--- src/rtl/instr_fetch_queue.sv ---
// instr_fetch_queue: sequential instruction fetcher with a DEPTH-entry {pc,data} FIFO toward decode.
// Redirects flush the FIFO and mark outstanding fetches stale so their responses are dropped.
module instr_fetch_queue #(
    parameter int WORD_LENGTH = 32,
    parameter int DEPTH = 4,
    parameter logic [WORD_LENGTH-1:0] RESET_PC = '0
) (
    input  logic                   clk,
    input  logic                   rst,
    output logic                   mem_req_valid,
    input  logic                   mem_req_ready,
    output logic [WORD_LENGTH-1:0] mem_req_addr,
    input  logic                   mem_resp_valid,
    input  logic [WORD_LENGTH-1:0] mem_resp_data,
    output logic                   instr_valid,
    input  logic                   instr_ready,
    output logic [WORD_LENGTH-1:0] instr_out,
    output logic [WORD_LENGTH-1:0] instr_pc,
    input  logic                   redirect_valid,
    input  logic [WORD_LENGTH-1:0] redirect_pc
);
    localparam int CW = $clog2(DEPTH + 1);
    localparam int PW = DEPTH > 1 ? $clog2(DEPTH) : 1;

    logic [WORD_LENGTH-1:0] pc_mem [DEPTH];
    logic [WORD_LENGTH-1:0] data_mem [DEPTH];
    logic [PW-1:0] wr_ptr, rd_ptr;
    logic [CW-1:0] count, inflight, stale;
    logic [CW+1:0] occupancy;
    logic [WORD_LENGTH-1:0] fetch_pc, resp_pc, redirect_base;
    logic run, accept, keep, drop, pop;

    function automatic logic [PW-1:0] nxt(input logic [PW-1:0] p);
        return (p == PW'(DEPTH - 1)) ? '0 : p + PW'(1);
    endfunction

    // Stale fetches still occupy a slot until their response drains.
    assign occupancy     = (CW+2)'(count) + (CW+2)'(inflight) + (CW+2)'(stale);
    assign mem_req_valid = run && !redirect_valid && (occupancy < (CW+2)'(DEPTH));
    assign mem_req_addr  = fetch_pc;
    assign accept        = mem_req_valid && mem_req_ready;
    assign keep          = mem_resp_valid && (stale == '0);
    assign drop          = mem_resp_valid && (stale != '0);
    assign instr_valid   = count != '0;
    assign pop           = instr_valid && instr_ready;
    assign instr_out     = data_mem[rd_ptr];
    assign instr_pc      = pc_mem[rd_ptr];
    assign redirect_base = {redirect_pc[WORD_LENGTH-1:2], 2'b00};

    always_ff @(posedge clk or negedge rst) begin
        if (!rst) begin
            run      <= 1'b0;
            wr_ptr   <= '0;
            rd_ptr   <= '0;
            count    <= '0;
            inflight <= '0;
            stale    <= '0;
            fetch_pc <= RESET_PC;
            resp_pc  <= RESET_PC;
            for (int i = 0; i < DEPTH; i++) begin
                pc_mem[i]   <= '0;
                data_mem[i] <= '0;
            end
        end else begin
            run <= 1'b1;
            if (redirect_valid) begin
                wr_ptr   <= '0;
                rd_ptr   <= '0;
                count    <= '0;
                stale    <= stale + inflight + CW'(accept) - CW'(mem_resp_valid);
                inflight <= '0;
                fetch_pc <= redirect_base;
                resp_pc  <= redirect_base;
            end else begin
                if (accept)
                    fetch_pc <= fetch_pc + WORD_LENGTH'(4);
                inflight <= inflight + CW'(accept) - CW'(keep);
                if (drop)
                    stale <= stale - CW'(1);
                if (keep) begin
                    pc_mem[wr_ptr]   <= resp_pc;
                    data_mem[wr_ptr] <= mem_resp_data;
                    wr_ptr           <= nxt(wr_ptr);
                    resp_pc          <= resp_pc + WORD_LENGTH'(4);
                end
                if (pop)
                    rd_ptr <= nxt(rd_ptr);
                count <= count + CW'(keep) - CW'(pop);
            end
        end
    end
endmodule
--- config.mk ---
export PLATFORM = ihp-sg13g2
export DESIGN_NAME = instr_fetch_queue
export DESIGN_NICKNAME = d
export VERILOG_FILES = /design/src/rtl/instr_fetch_queue.sv
export SDC_FILE = /design/constraint.sdc
export NUM_CORES = 1
export LEC_CHECK = 0
export BUFFER_PORTS_ARGS = -buffer_cell sg13g2_buf_2
export CORE_MARGIN = 18
export CORE_UTILIZATION = 50
export DETAILED_ROUTE_END_ITERATION = 7
export PLACE_DENSITY_LB_ADDON = 0.1
export SKIP_LAST_GASP = 1
export SLEW_MARGIN = 30
export SYNTH_ARGS = -nofsm -noshare
export SYNTH_HDL_FRONTEND = slang
export SYNTH_SLANG_ARGS = --single-unit
--- constraint.sdc ---
create_clock -name clk -period 1.7 [get_ports clk]
set_clock_uncertainty 0.05 [all_clocks]
set_input_delay 0.255 -clock clk [delete_from_list [all_inputs] [get_ports clk]]
set_output_delay 0.255 -clock clk [all_outputs]
set_load 0.1 [all_outputs]
# Word level (Yosys, flattened, before mapping)
# Cells that the tools add are included.
dict set report op_classes {
  reduce_logical 16
  add_sub_neg 14
  div 0
  shift 0
  eq_ne 2
  n_mux 24
  bitwise 3
  n_mul 0
  n_lt_le_gt_ge 4
}
# operator count
set op_table {}
lappend op_table {{32-bit 2-to-1 mux} 9}
lappend op_table {{128-bit bitwise mux} 2}
lappend op_table {{32-bit binary-select mux with 2-bit select} 2}
lappend op_table {{32-bit by 3-bit adder with 32-bit output, second input constant} 2}
lappend op_table {{32-bit demux with 2-bit select} 1}
lappend op_table {{2-bit 2-to-1 mux} 6}
lappend op_table {{3-bit 2-to-1 mux} 4}
lappend op_table {{3-bit by 1-bit adder with 3-bit output} 3}
lappend op_table {{3-bit by 1-bit subtractor with 3-bit output} 3}
lappend op_table {{2-bit nonzero test} 4}
lappend op_table {{1-bit logical AND} 7}
lappend op_table {{3-bit greater-or-equal comparator, second input constant} 2}
lappend op_table {{2-bit NOT with 3-bit output} 2}
lappend op_table {{3-bit nonzero test} 2}
lappend op_table {{4-bit by 3-bit adder with 5-bit output} 1}
lappend op_table {{5-bit by 3-bit < comparator with 1-bit output, second input constant} 1}
lappend op_table {{2-bit by 1-bit adder with 2-bit output, second input constant} 2}
lappend op_table {{3-bit by 3-bit adder with 4-bit output} 1}
lappend op_table {{2-bit equality test, second input constant} 2}
lappend op_table {{3-bit adder} 1}
lappend op_table {{3-bit logical NOT} 1}
lappend op_table {{3-bit by 1-bit < comparator with 1-bit output, second input constant} 1}
lappend op_table {{3-bit by 1-bit subtractor with 3-bit output, second input constant} 1}
lappend op_table {{2-bit AND reduction} 1}
lappend op_table {{2 further kinds} 2}
dict set report totals {
  latchBits 0
  output_inout_bits 98
  elab_cells 79
  romBits 0
  ram_bits 0
  inputBits 70
  regBits 334
  mem_count 0
}

# Logic depth before layout (Yosys ltp)
# Gate-level depths: netlist of the first run.
dict set report depth {
  word_depth 8
  mapped_depth 11
  mapped_depth_nobuf 7
}

# Worst setup path before layout of the first run
# OpenSTA, ideal clock, no wires.
dict set report synth_timing {
  path_type {register to register}
  from {register fetch_pc[3], in the netlist mem_req_addr[3]}
  to {register fetch_pc[31], in the netlist mem_req_addr[31]}
  slack_ns -0.102
  path_stages_with_launch 9
  setup_time_ns 0.124
  path_buffers 2
  synth_period_minus_slack_ns 1.802
  t_arrival_ns 1.628
  required_time_ns 1.526
  cell_sequence {dfrbpq_1 and4_1 buf_1 nand4_1 buf_1 nor4_2 nand4_1 or3_1 nand4_1}
}
dict set report synth_via {
  elab_chain_len 3
}
# element line
set synth_rtl {}
lappend synth_rtl {{from (decl)} 30} ;# logic [WORD_LENGTH-1:0] fetch_pc, resp_pc, redirect_base;
lappend synth_rtl {{from (signal assigned)} 72} ;# fetch_pc <= redirect_base;
lappend synth_rtl {{from (signal assigned)} 76} ;# fetch_pc <= fetch_pc + WORD_LENGTH'(4);
lappend synth_rtl {{32-bit by 3-bit adder with 32-bit output} 76}
lappend synth_rtl {{32-bit 2-to-1 mux} 75} ;# if (accept)
lappend synth_rtl {{32-bit 2-to-1 mux} 66} ;# if (redirect_valid) begin
# No other way between the ends. The select of a mux whose other input is x is not followed.
# A chain may end at the register's enable or synchronous reset.

# Worst setup path after layout of the first run
dict set report layout_timing {
  from {register rd_ptr[0]}
  to {output port instr_pc[21]}
}
dict set report layout_via {
  elab_chain_len 4
}
# element line
set layout_rtl {}
lappend layout_rtl {{from (decl)} 27} ;# logic [PW-1:0] wr_ptr, rd_ptr;
lappend layout_rtl {{from (signal assigned)} 87} ;# rd_ptr <= nxt(rd_ptr);
lappend layout_rtl {{2-bit NOT with 3-bit output (implied by the code)} 47} ;# assign instr_pc = pc_mem[rd_ptr];
lappend layout_rtl {{32-bit binary-select mux with 2-bit select} 47}
lappend layout_rtl {{32-bit 2-to-1 mux (implied by the code) (2 in series)} 47}
lappend layout_rtl {{to (decl)} 18} ;# output logic [WORD_LENGTH-1:0] instr_pc,
# No other way between the ends. The select of a mux whose other input is x is not followed.

==> impl_metrics.ini, run 1 <==
[clock_network]
cts_tree = done
cts_made_buffers = 50
clkTransAtPathRegs_ns = 0.03
clk_latency_ns = 0.32
cts_hold_buf = 0
cts_buffer_depth = 3
htreeDepth = 3
clockRootBuffer = buf_8
clock_sink_count = 322

[timing]
max_freq_mhz = 619
fin_tns_setup_ns = 0
fin_crit_ns = 1.62
post-route-period-util_pct = 95.1
max_slew_margin_pct = 86.0
fanout_violations = 0
setup_viol = 0
finalHoldViolCount = 0
tightestPinTransition_ns = 0.351
maxSlewViolCount = 0
rsz0062_at_grt = yes

[floorplan]
die_area_um2 = 73600
initial_core_util_pct = 51.1
nWellTaps = 0
coreArea_um2 = 54100
die_h_um = 271
die_w_um = 271
io_pins = 168
rows = 61

[status]
status = completed

[worst_setup_path]
crit_buf_inv = 3
start_kind = flop
path_class = flop to output pin
required_ns = 1.39
path_max_fanout = 8
critical-path-top-delay-family = buffers and inverters
critical_path.slowest_cell = mux4_1
crit_chain = buf_8 -> buf_1 -> mux4_1 -> buf_16
end_kind = output pin
critPathArrivalTime_ns = 1.31
critPathMaxStageDelay_ns = 0.33

[layout]
nets = 1532
drive_gt1_share_pct = 21.7
syn_to_final_growth_pct = 24.8
diodes = 0
fin_cells = 1468
final_cell_mix = dfrbpq_1, mux2_1, buf_2, buf_1, buf_16
fin_util_pct = 63.8
final_common_cell = dfrbpq_1

[logic_synthesis]
ys_ff_latch = 322
netlist_top_cells_area = dfrbpq_1, mux2_1, mux4_1, o21ai_1, buf_1
yosysWarnings = 1
synth_cell_types = 38
synth_top_area_cell = dfrbpq_1
syn_area_um2 = 27700
synth_cells = 1148
synth_top_area_share_pct = 57.0
synth-seq-area-share_pct = 57.0
avgSynthCellArea_um2 = 24.1

[grt]
grt_pass1_vias = 10779
grt_start_max_net_pins = 9
grt-ovfl-total = 0
grtUsageTotal_pct = 8.99
grt_pass1_wl_mm = 78.1
antenna_found_initial = 0

[detailed_routing]
routed_via_density = 6.53
wl_metal3_mm = 24.2
routed_wl_mm = 50.4
metal2Wirelength_mm = 25.4
drcViolationCount = 0
ant_nets = 0
wl_per_cell_um = 34.4
dr.pass1.iters = 4
vias = 9585
first_iter_violations = 474
metal4_length_um = 883

[placement]
port_buffers = 161
dp_cells = 1407
dp_hpwl_mm = 38.5
gp_congestion = 0.550

[power]
total_power_mw = 27.9
power_density_nw_per_um2 = 809
leakage_nw = 1540
ir_worst_vdd_v = 0.00817

[worst_hold_path]
hp-class = input port to flop

[flow_run]
max_cap_violations = 0
power by group:
part | switching, mW | internal (mW) | total [mW]
clock | 2.24 | 4.55 | 6.80
combinational | 4.52 | 3.93 | 8.45
sequential | 0.559 | 12.1 | 12.7
total | 7.32 | 20.6 | 27.9
layer usage:
layer / global-route usage, % / share of wire, % / vias to the layer above
Metal5: 0 / 0 / -
Metal4: 0.0818 / 1.8 / 0
Metal1: - / - / 5057
Metal3: 15.6 / 48 / 108
Metal2: 20.7 / 50 / 4420
tightest hold or removal path, delay by kind of cell:
kind	cells	cell delay [ns]
buf+inv	1	0.07
simple gates	1	0.04
compound gates	1	0.04
cells by family (layout without fill, tap and decap cells):
group,Yosys count,after routing,share of synthesized area (%)
AO/OA/AOI/OAI,97,97,3.36
buffers and inverters,129,446,3.88
AND/OR/NAND/NOR,227,227,7.55
XOR/XNOR,49,49,2.57
multiplexers,322,322,25.6
other,2,5,0.0525
flip-flops,322,322,57.0
flip-flops by register name (all words and copies together), names as in the netlist:
signal,flops
run,1
mem_req_addr,30
count,3
resp_pc,30
inflight,3
wr_ptr,2
rd_ptr,2
stale,3
pc_mem,120
data_mem,128
synth_stat cells (all sizes together):
cell type,number
a21o,6
a21oi,22
a221oi,3
a22oi,6
and2,19
and3,5
and4,7
buf,109
dfrbpq,322
inv,20
mux2,260
mux4,62
nand2,62
nand2b,8
nand3,26
nand3b,4
nand4,19
nor2,41
nor2b,9
nor3,17
nor4,4
o21ai,60
or2,2
or3,3
or4,1
tiehi,1
tielo,1
xnor2,31
xor2,18
metrics by stage:
step | cell area (um2) | hold slack (ns) | setup slack [ns]
final | 34500 | 0.0711 | 0.0841
after global routing | 34500 | 0.0429 | -0.0196
after CTS | 34400 | 0.0459 | -0.00594
after detailed placement | 32000 | 0.231 | 0.0277
after global placement | 32000 | 0.226 | 0.0473
after floorplan | 27700 | 0.212 | 0.0257
final timing paths:
check	slack (ns)	from	end	depth (start not counted)
hold / removal	0.07	redirect_pc[27]	resp_pc[27]$_DFFE_PN0P_	3
min in group asynchronous	0.20	rst	mem_req_addr[22]$_DFFE_PN0P_	1
max in group asynchronous	0.53	rst	data_mem[68]$_DFFE_PN0P_	5
setup reg to reg	0.12	stale[1]$_DFFE_PN0P_	resp_pc[16]$_DFFE_PN0P_	7
hold reg to reg	0.23	pc_mem[5]$_DFFE_PN0P_	pc_mem[5]$_DFFE_PN0P_	2
setup / recovery	0.08	rd_ptr[0]$_DFFE_PN0P_	instr_pc[21]	4
final cells by class:
type / instances / area [um2]
Clock buffer: 58 / 2430
Fill cell: 2451 / 19600
Inverter: 20 / 109
Multi-Input combinational cell: 695 / 10800
Sequential cell: 322 / 15800
Tie cell: 5 / 36.3
Timing Repair Buffer: 368 / 5340
repair_timing:
action / 4_1_cts / 5_1_grt
gates cloned: 0 / 0
endpoints found under the hold margin: 0 / 0
setup endpoints to repair: 32 / 41
pin swaps: 0 / 6
gates resized for setup: 8 / 14
setup buffers: 0 / 3
No activity file was read; power rests on OpenSTA's default activity.
==> run 2: changes to the inputs <==
--- a/config.mk
+++ b/config.mk
@@ -9,7 +9,9 @@
 export CORE_MARGIN = 18
 export CORE_UTILIZATION = 50
 export DETAILED_ROUTE_END_ITERATION = 7
+export HOLD_SLACK_MARGIN = 0.05
 export PLACE_DENSITY_LB_ADDON = 0.1
+export RECOVER_POWER = 50
 export SKIP_LAST_GASP = 1
 export SLEW_MARGIN = 30
 export SYNTH_ARGS = -nofsm -noshare
==> run 2 against run 1 <==
Against the previous run:
- count of clock-buffer cells in the layout unchanged
- combinational power barely moved
- non-clock buffer count grew 2
- setup slack worse by 0.00058 ns
- clock power hardly changed
- global-route usage did not move
- hold slack improved by 0.0025 ns
- critical path type unchanged
==> impl_metrics.ini, run 2 (same netlist as run 1, synthesis figures left out) <==
[timing]
maxSlewViolCount = 0
rsz0062_at_grt = yes
tightestPinTransition_ns = 0.445
max_slew_margin_pct = 82.2
finalHoldViolCount = 0
fin_crit_ns = 1.62
setup_viol = 0
hold-worst-slack_ns = 0.0736
fanout_violations = 0
post-route-period-util_pct = 95.1
max_freq_mhz = 619
timing.final.ws_setup_ns = 0.0835
fin_tns_setup_ns = 0

[worst_setup_path]
critical-path-top-delay-family = buffers and inverters
critPathMaxStageDelay_ns = 0.33
path_max_fanout = 8
critPathArrivalTime_ns = 1.31
required_ns = 1.39
crit_chain = buf_8 -> buf_1 -> mux4_1 -> buf_16
end_kind = output pin
critical_path.slowest_cell = mux4_1
path_class = flop to output pin
crit_buf_inv = 3
start_kind = flop

[layout]
largest_reg_flops = 128
fin_cells = 1470
reg.largest.list = data_mem (128), pc_mem (120)
drive_gt1_share_pct = 18.8
final_cell_mix = dfrbpq_1, mux2_1, buf_1, buf_16, buf_2
top_register = data_mem
final_common_cell = dfrbpq_1
diodes = 0
fin_util_pct = 63.6
final_area_um2 = 34400
nets = 1534
multi_input_area_um2 = 10800
syn_to_final_growth_pct = 24.4
fillers = 2478
layout.area.seq_um2 = 15800

[floorplan]
io_pins = 168
die_w_um = 271
rows = 61
coreArea_um2 = 54100
die_area_um2 = 73600
die_h_um = 271
nWellTaps = 0
initial_core_util_pct = 51.1

[detailed_routing]
routed_via_density = 6.54
drcViolationCount = 0
ant_nets = 0
first_iter_violations = 448
wl_metal3_mm = 24.2
metal4_length_um = 537
routed_wl_mm = 50.5
metal2Wirelength_mm = 25.7
vias = 9608
wl_per_cell_um = 34.3
dr.pass1.iters = 4

[grt]
use_metal2_pct = 20.8
grt-ovfl-total = 0
grt_start_max_net_pins = 9
grt.busiest_layer = Metal2
grt_use_metal4_pct = 0.0818
antenna_found_initial = 0
grtUsageTotal_pct = 8.99
metal3_usage_pct = 15.6
grt_pass1_vias = 10782
grt_pass1_wl_mm = 78.1

[clock_network]
cts_made_buffers = 50
clockRootBuffer = buf_8
clk_latency_ns = 0.33
cts_buffer_depth = 3
htreeDepth = 3
clkTransAtPathRegs_ns = 0.03
clock_sink_count = 322
cts_tree = done

[placement]
dp_hpwl_mm = 38.5
dpl-instance-area_um2 = 32000
gp_congestion = 0.550
dp_cells = 1407
port_buffers = 161
dpl_worst_slack_ns = 0.0277

[power]
clockPowerShare_pct = 24.4
p_sw_share_pct = 26.2
power_density_nw_per_um2 = 810
ir_worst_vdd_v = 0.00816
p_int_mw = 20.6
sequentialPowerShare_pct = 45.5
total_power_mw = 27.9
leakage_nw = 1540
switching_power_mw = 7.32
pwr-share-comb_pct = 30.2

[worst_hold_path]
hp-class = input port to flop

[status]
status = completed

[flow_run]
max_cap_violations = 0
run 2: cell types whose count changed in the layout (fill, tap and decap cells not counted):
| cell | before | now |
|---|---|---|
| dlygate4sd3_1 | 0 | 2 |
| buf_8 | 27 | 25 |
| buf_2 | 135 | 97 |
| buf_16 | 99 | 98 |
| buf_1 | 134 | 175 |
run 2: area by class of cell:
class	count	area share (%)
sequential	322	45.9
multi-input combinational	695	31.4
timing repair buffer	370	15.2
clock buffer	58	7.07
inverter	20	0.316
tie	5	0.105
run 2: routing by layer:
metal   vias to the layer above  share of wire, %
Metal1                     5064                 -
Metal2                     4449                51
Metal3                       95                48
Metal4                        0               1.1
Metal5                        -                 0
run 2: power by group through the flow:
stage | Sequential, mW | Combinational (mW) | Clock (mW)
floorplan | 12.8 | 4.91 | 0
global placement | 12.7 | 8.40 | 0
detailed placement | 12.8 | 8.43 | 0
CTS | 12.7 | 8.48 | 6.84
global route | 12.8 | 8.78 | 7.11
finish | 12.7 | 8.42 | 6.79
run 2: repair_timing:
| item | in CTS | in global routing |
|---|---|---|
| resized for setup | 8 | 14 |
| hold buffers | 2 | 0 |
| setup buffers | 0 | 3 |
| endpoints found under the setup margin | 32 | 41 |
| pin swaps | 0 | 6 |
| endpoints found under the hold margin | 2 | 0 |
run 2: worst paths after layout:
| path | start | end | slack (ns) | depth (start not counted) |
|---|---|---|---|---|
| setup / recovery | rd_ptr[0]$_DFFE_PN0P_ | instr_pc[21] | 0.08 | 4 |
| hold / removal | redirect_pc[7] | resp_pc[7]$_DFFE_PN0P_ | 0.07 | 3 |
| setup reg to reg | stale[1]$_DFFE_PN0P_ | resp_pc[16]$_DFFE_PN0P_ | 0.13 | 7 |
| hold reg to reg | pc_mem[5]$_DFFE_PN0P_ | pc_mem[5]$_DFFE_PN0P_ | 0.23 | 2 |
| max in group asynchronous | rst | data_mem[29]$_DFFE_PN0P_ | 0.26 | 5 |
| min in group asynchronous | rst | mem_req_addr[22]$_DFFE_PN0P_ | 0.26 | 1 |
run 2: tightest hold or removal path: stages:
cell and delay [ns]:
buf_2 0.07, nand2_1 0.04, o21ai_1 0.04
==> run 3: changes to the inputs <==
--- a/config.mk
+++ b/config.mk
@@ -6,7 +6,7 @@
 export NUM_CORES = 1
 export LEC_CHECK = 0
 export BUFFER_PORTS_ARGS = -buffer_cell sg13g2_buf_2
-export CORE_MARGIN = 18
+export CORE_MARGIN = 22
 export CORE_UTILIZATION = 50
 export DETAILED_ROUTE_END_ITERATION = 7
 export HOLD_SLACK_MARGIN = 0.05
==> run 3 against run 2 <==
Against the previous run:
- flip-flop and latch count unchanged
- count of clock-buffer cells in the layout is the same
- register-to-register slack worse by 0.04 ns
- die area is 6.0% higher
- setup slack gained 0.0094 ns
- hold slack better by 0.0049 ns
- clock power about the same
- critical path type is now flop to flop
==> impl_metrics.ini, run 3 (same netlist as run 1, synthesis figures left out) <==
[status]
status = completed

[placement]
dpl-instance-area_um2 = 31700
gp_congestion = 0.543
dp_hpwl_mm = 39.1
port_buffers = 161
dpl_worst_slack_ns = 0.0407

[layout]
final_cell_mix = dfrbpq_1, mux2_1, buf_1, buf_2, buf_16
final_area_um2 = 34200
fin_util_pct = 62.1
largest_reg_flops = 128
top_register = data_mem
nets = 1536
syn_to_final_growth_pct = 23.5
drive_gt1_share_pct = 18.9
diodes = 0
fillers = 2483
reg.largest.list = data_mem (128), pc_mem (120)
final_common_cell = dfrbpq_1

[worst_setup_path]
path_class = flop to flop
critPathArrivalTime_ns = 1.75
crit_top_cell = nand4_1
critical_path.slowest_cell = nor4_2
start_kind = flop
path_max_fanout = 5
required_ns = 1.84
crit_chain = and2_1 -> nand4_1 -> nor4_2 -> nand4_1 -> or3_1 -> nand4_1
critPathMaxStageDelay_ns = 0.33
end_kind = flop

[floorplan]
initial_core_util_pct = 50.3
coreArea_um2 = 55000
nWellTaps = 0
rows = 62
die_area_um2 = 78000
io_pins = 168
die_h_um = 279
die_w_um = 279

[power]
p_int_mw = 20.5
pwr-share-comb_pct = 30.0
clockPowerShare_pct = 24.5
p_sw_share_pct = 26.4
ir_worst_vdd_v = 0.0218
switching_power_mw = 7.34
leakage_nw = 1610
sequentialPowerShare_pct = 45.5
power_density_nw_per_um2 = 815

[clock_network]
clkTransAtPathRegs_ns = 0.03
clockRootBuffer = buf_8
clk_latency_ns = 0.32
cts_made_buffers = 50
cts_buffer_depth = 3
htreeDepth = 3
cts_tree = done
clock_sink_count = 322

[timing]
hold-worst-slack_ns = 0.0785
max_slew_margin_pct = 82.5
fin_crit_ns = 1.61
finalHoldViolCount = 0
setup_viol = 0
rsz0062_at_grt = yes
fanout_violations = 0
timing.final.ws_setup_ns = 0.0929
post-route-period-util_pct = 94.5
fin_tns_setup_ns = 0
tightestPinTransition_ns = 0.439
maxSlewViolCount = 0
max_freq_mhz = 622

[detailed_routing]
first_iter_violations = 344
wl_per_cell_um = 34.9
routed_via_density = 6.52
dr.pass1.iters = 4
drcViolationCount = 0
ant_nets = 0
vias = 9601
routed_wl_mm = 51.3

[grt]
grt_start_max_net_pins = 9
grtUsageTotal_pct = 8.56
grt-ovfl-total = 0
antenna_found_initial = 0
grt_pass1_vias = 10651
grt_pass1_wl_mm = 78.1

[worst_hold_path]
hp-class = input port to flop

[flow_run]
max_cap_violations = 0
-- run 3: path summary, 6_finish.rpt --
kind                                               from                           end  slack (ns)  depth (start not counted)
min in group asynchronous                           rst        pc_mem[52]$_DFFE_PN0P_        0.62                          2
max                        mem_req_addr[13]$_DFFE_PN0P_  mem_req_addr[31]$_DFFE_PN0P_        0.09                          6
min reg2reg                      pc_mem[27]$_DFFE_PN0P_        pc_mem[27]$_DFFE_PN0P_        0.24                          2
max reg2reg                mem_req_addr[13]$_DFFE_PN0P_  mem_req_addr[31]$_DFFE_PN0P_        0.09                          6
min                                     redirect_pc[19]       resp_pc[19]$_DFFE_PN0P_        0.08                          3
max in group asynchronous                           rst      data_mem[32]$_DFFE_PN0P_        0.45                          4
-- run 3: layer usage --
metal	vias up	global-route usage, %	wire, um	part of all wire [%]
Metal1	5069	-	-	-
Metal2	4452	20.3	27200	53
Metal3	80	14.4	23800	46
Metal4	0	0.0892	395	0.77
Metal5	-	0	0	0
-- run 3: per-stage QoR --
step,instances,power [mW]
2_1_floorplan,1151,17.7
3_3_place_gp,1407,21.1
3_5_place_dp,1407,21.1
4_1_cts,1467,28.0
5_1_grt,1472,28.6
6_report,1472,27.8
-- run 3: power by group through the flow --
| stage | registers, mW | logic, mW | clock network (mW) |
|---|---|---|---|
| 6_report | 12.7 | 8.37 | 6.82 |
| 5_1_grt | 12.8 | 8.71 | 7.13 |
| 4_1_cts | 12.7 | 8.45 | 6.87 |
| 3_5_place_dp | 12.7 | 8.38 | 0 |
| 3_3_place_gp | 12.7 | 8.36 | 0 |
| 2_1_floorplan | 12.8 | 4.91 | 0 |
-- run 3: cell type report --
class                           count  area (um2)  share of cell area, %
Sequential cell                   322       15800                   46.2
Timing Repair Buffer              372        4990                   14.6
Tie cell                            5        36.3                  0.106
Clock buffer                       58        2430                   7.12
Inverter                           20         109                  0.319
Multi-Input combinational cell    695       10800                   31.7
-- run 3: worst max-delay path, delay by kind of cell, from the launching register on --
| family | cells | cell delay, ns |
|---|---|---|
| AND/OR/NAND/NOR | 6 | 1.21 |
| flip-flops | 1 | 0.22 |
-- run 3: what timing repair did --
| action | in CTS | in global routing |
|---|---|---|
| resized for setup | 10 | 16 |
| endpoints found under the hold margin | 2 | 2 |
| pin swaps | 0 | 4 |
| hold buffers | 2 | 2 |
| cloned | 0 | 0 |
| setup endpoints to repair | 35 | 143 |
| setup buffers | 0 | 3 |
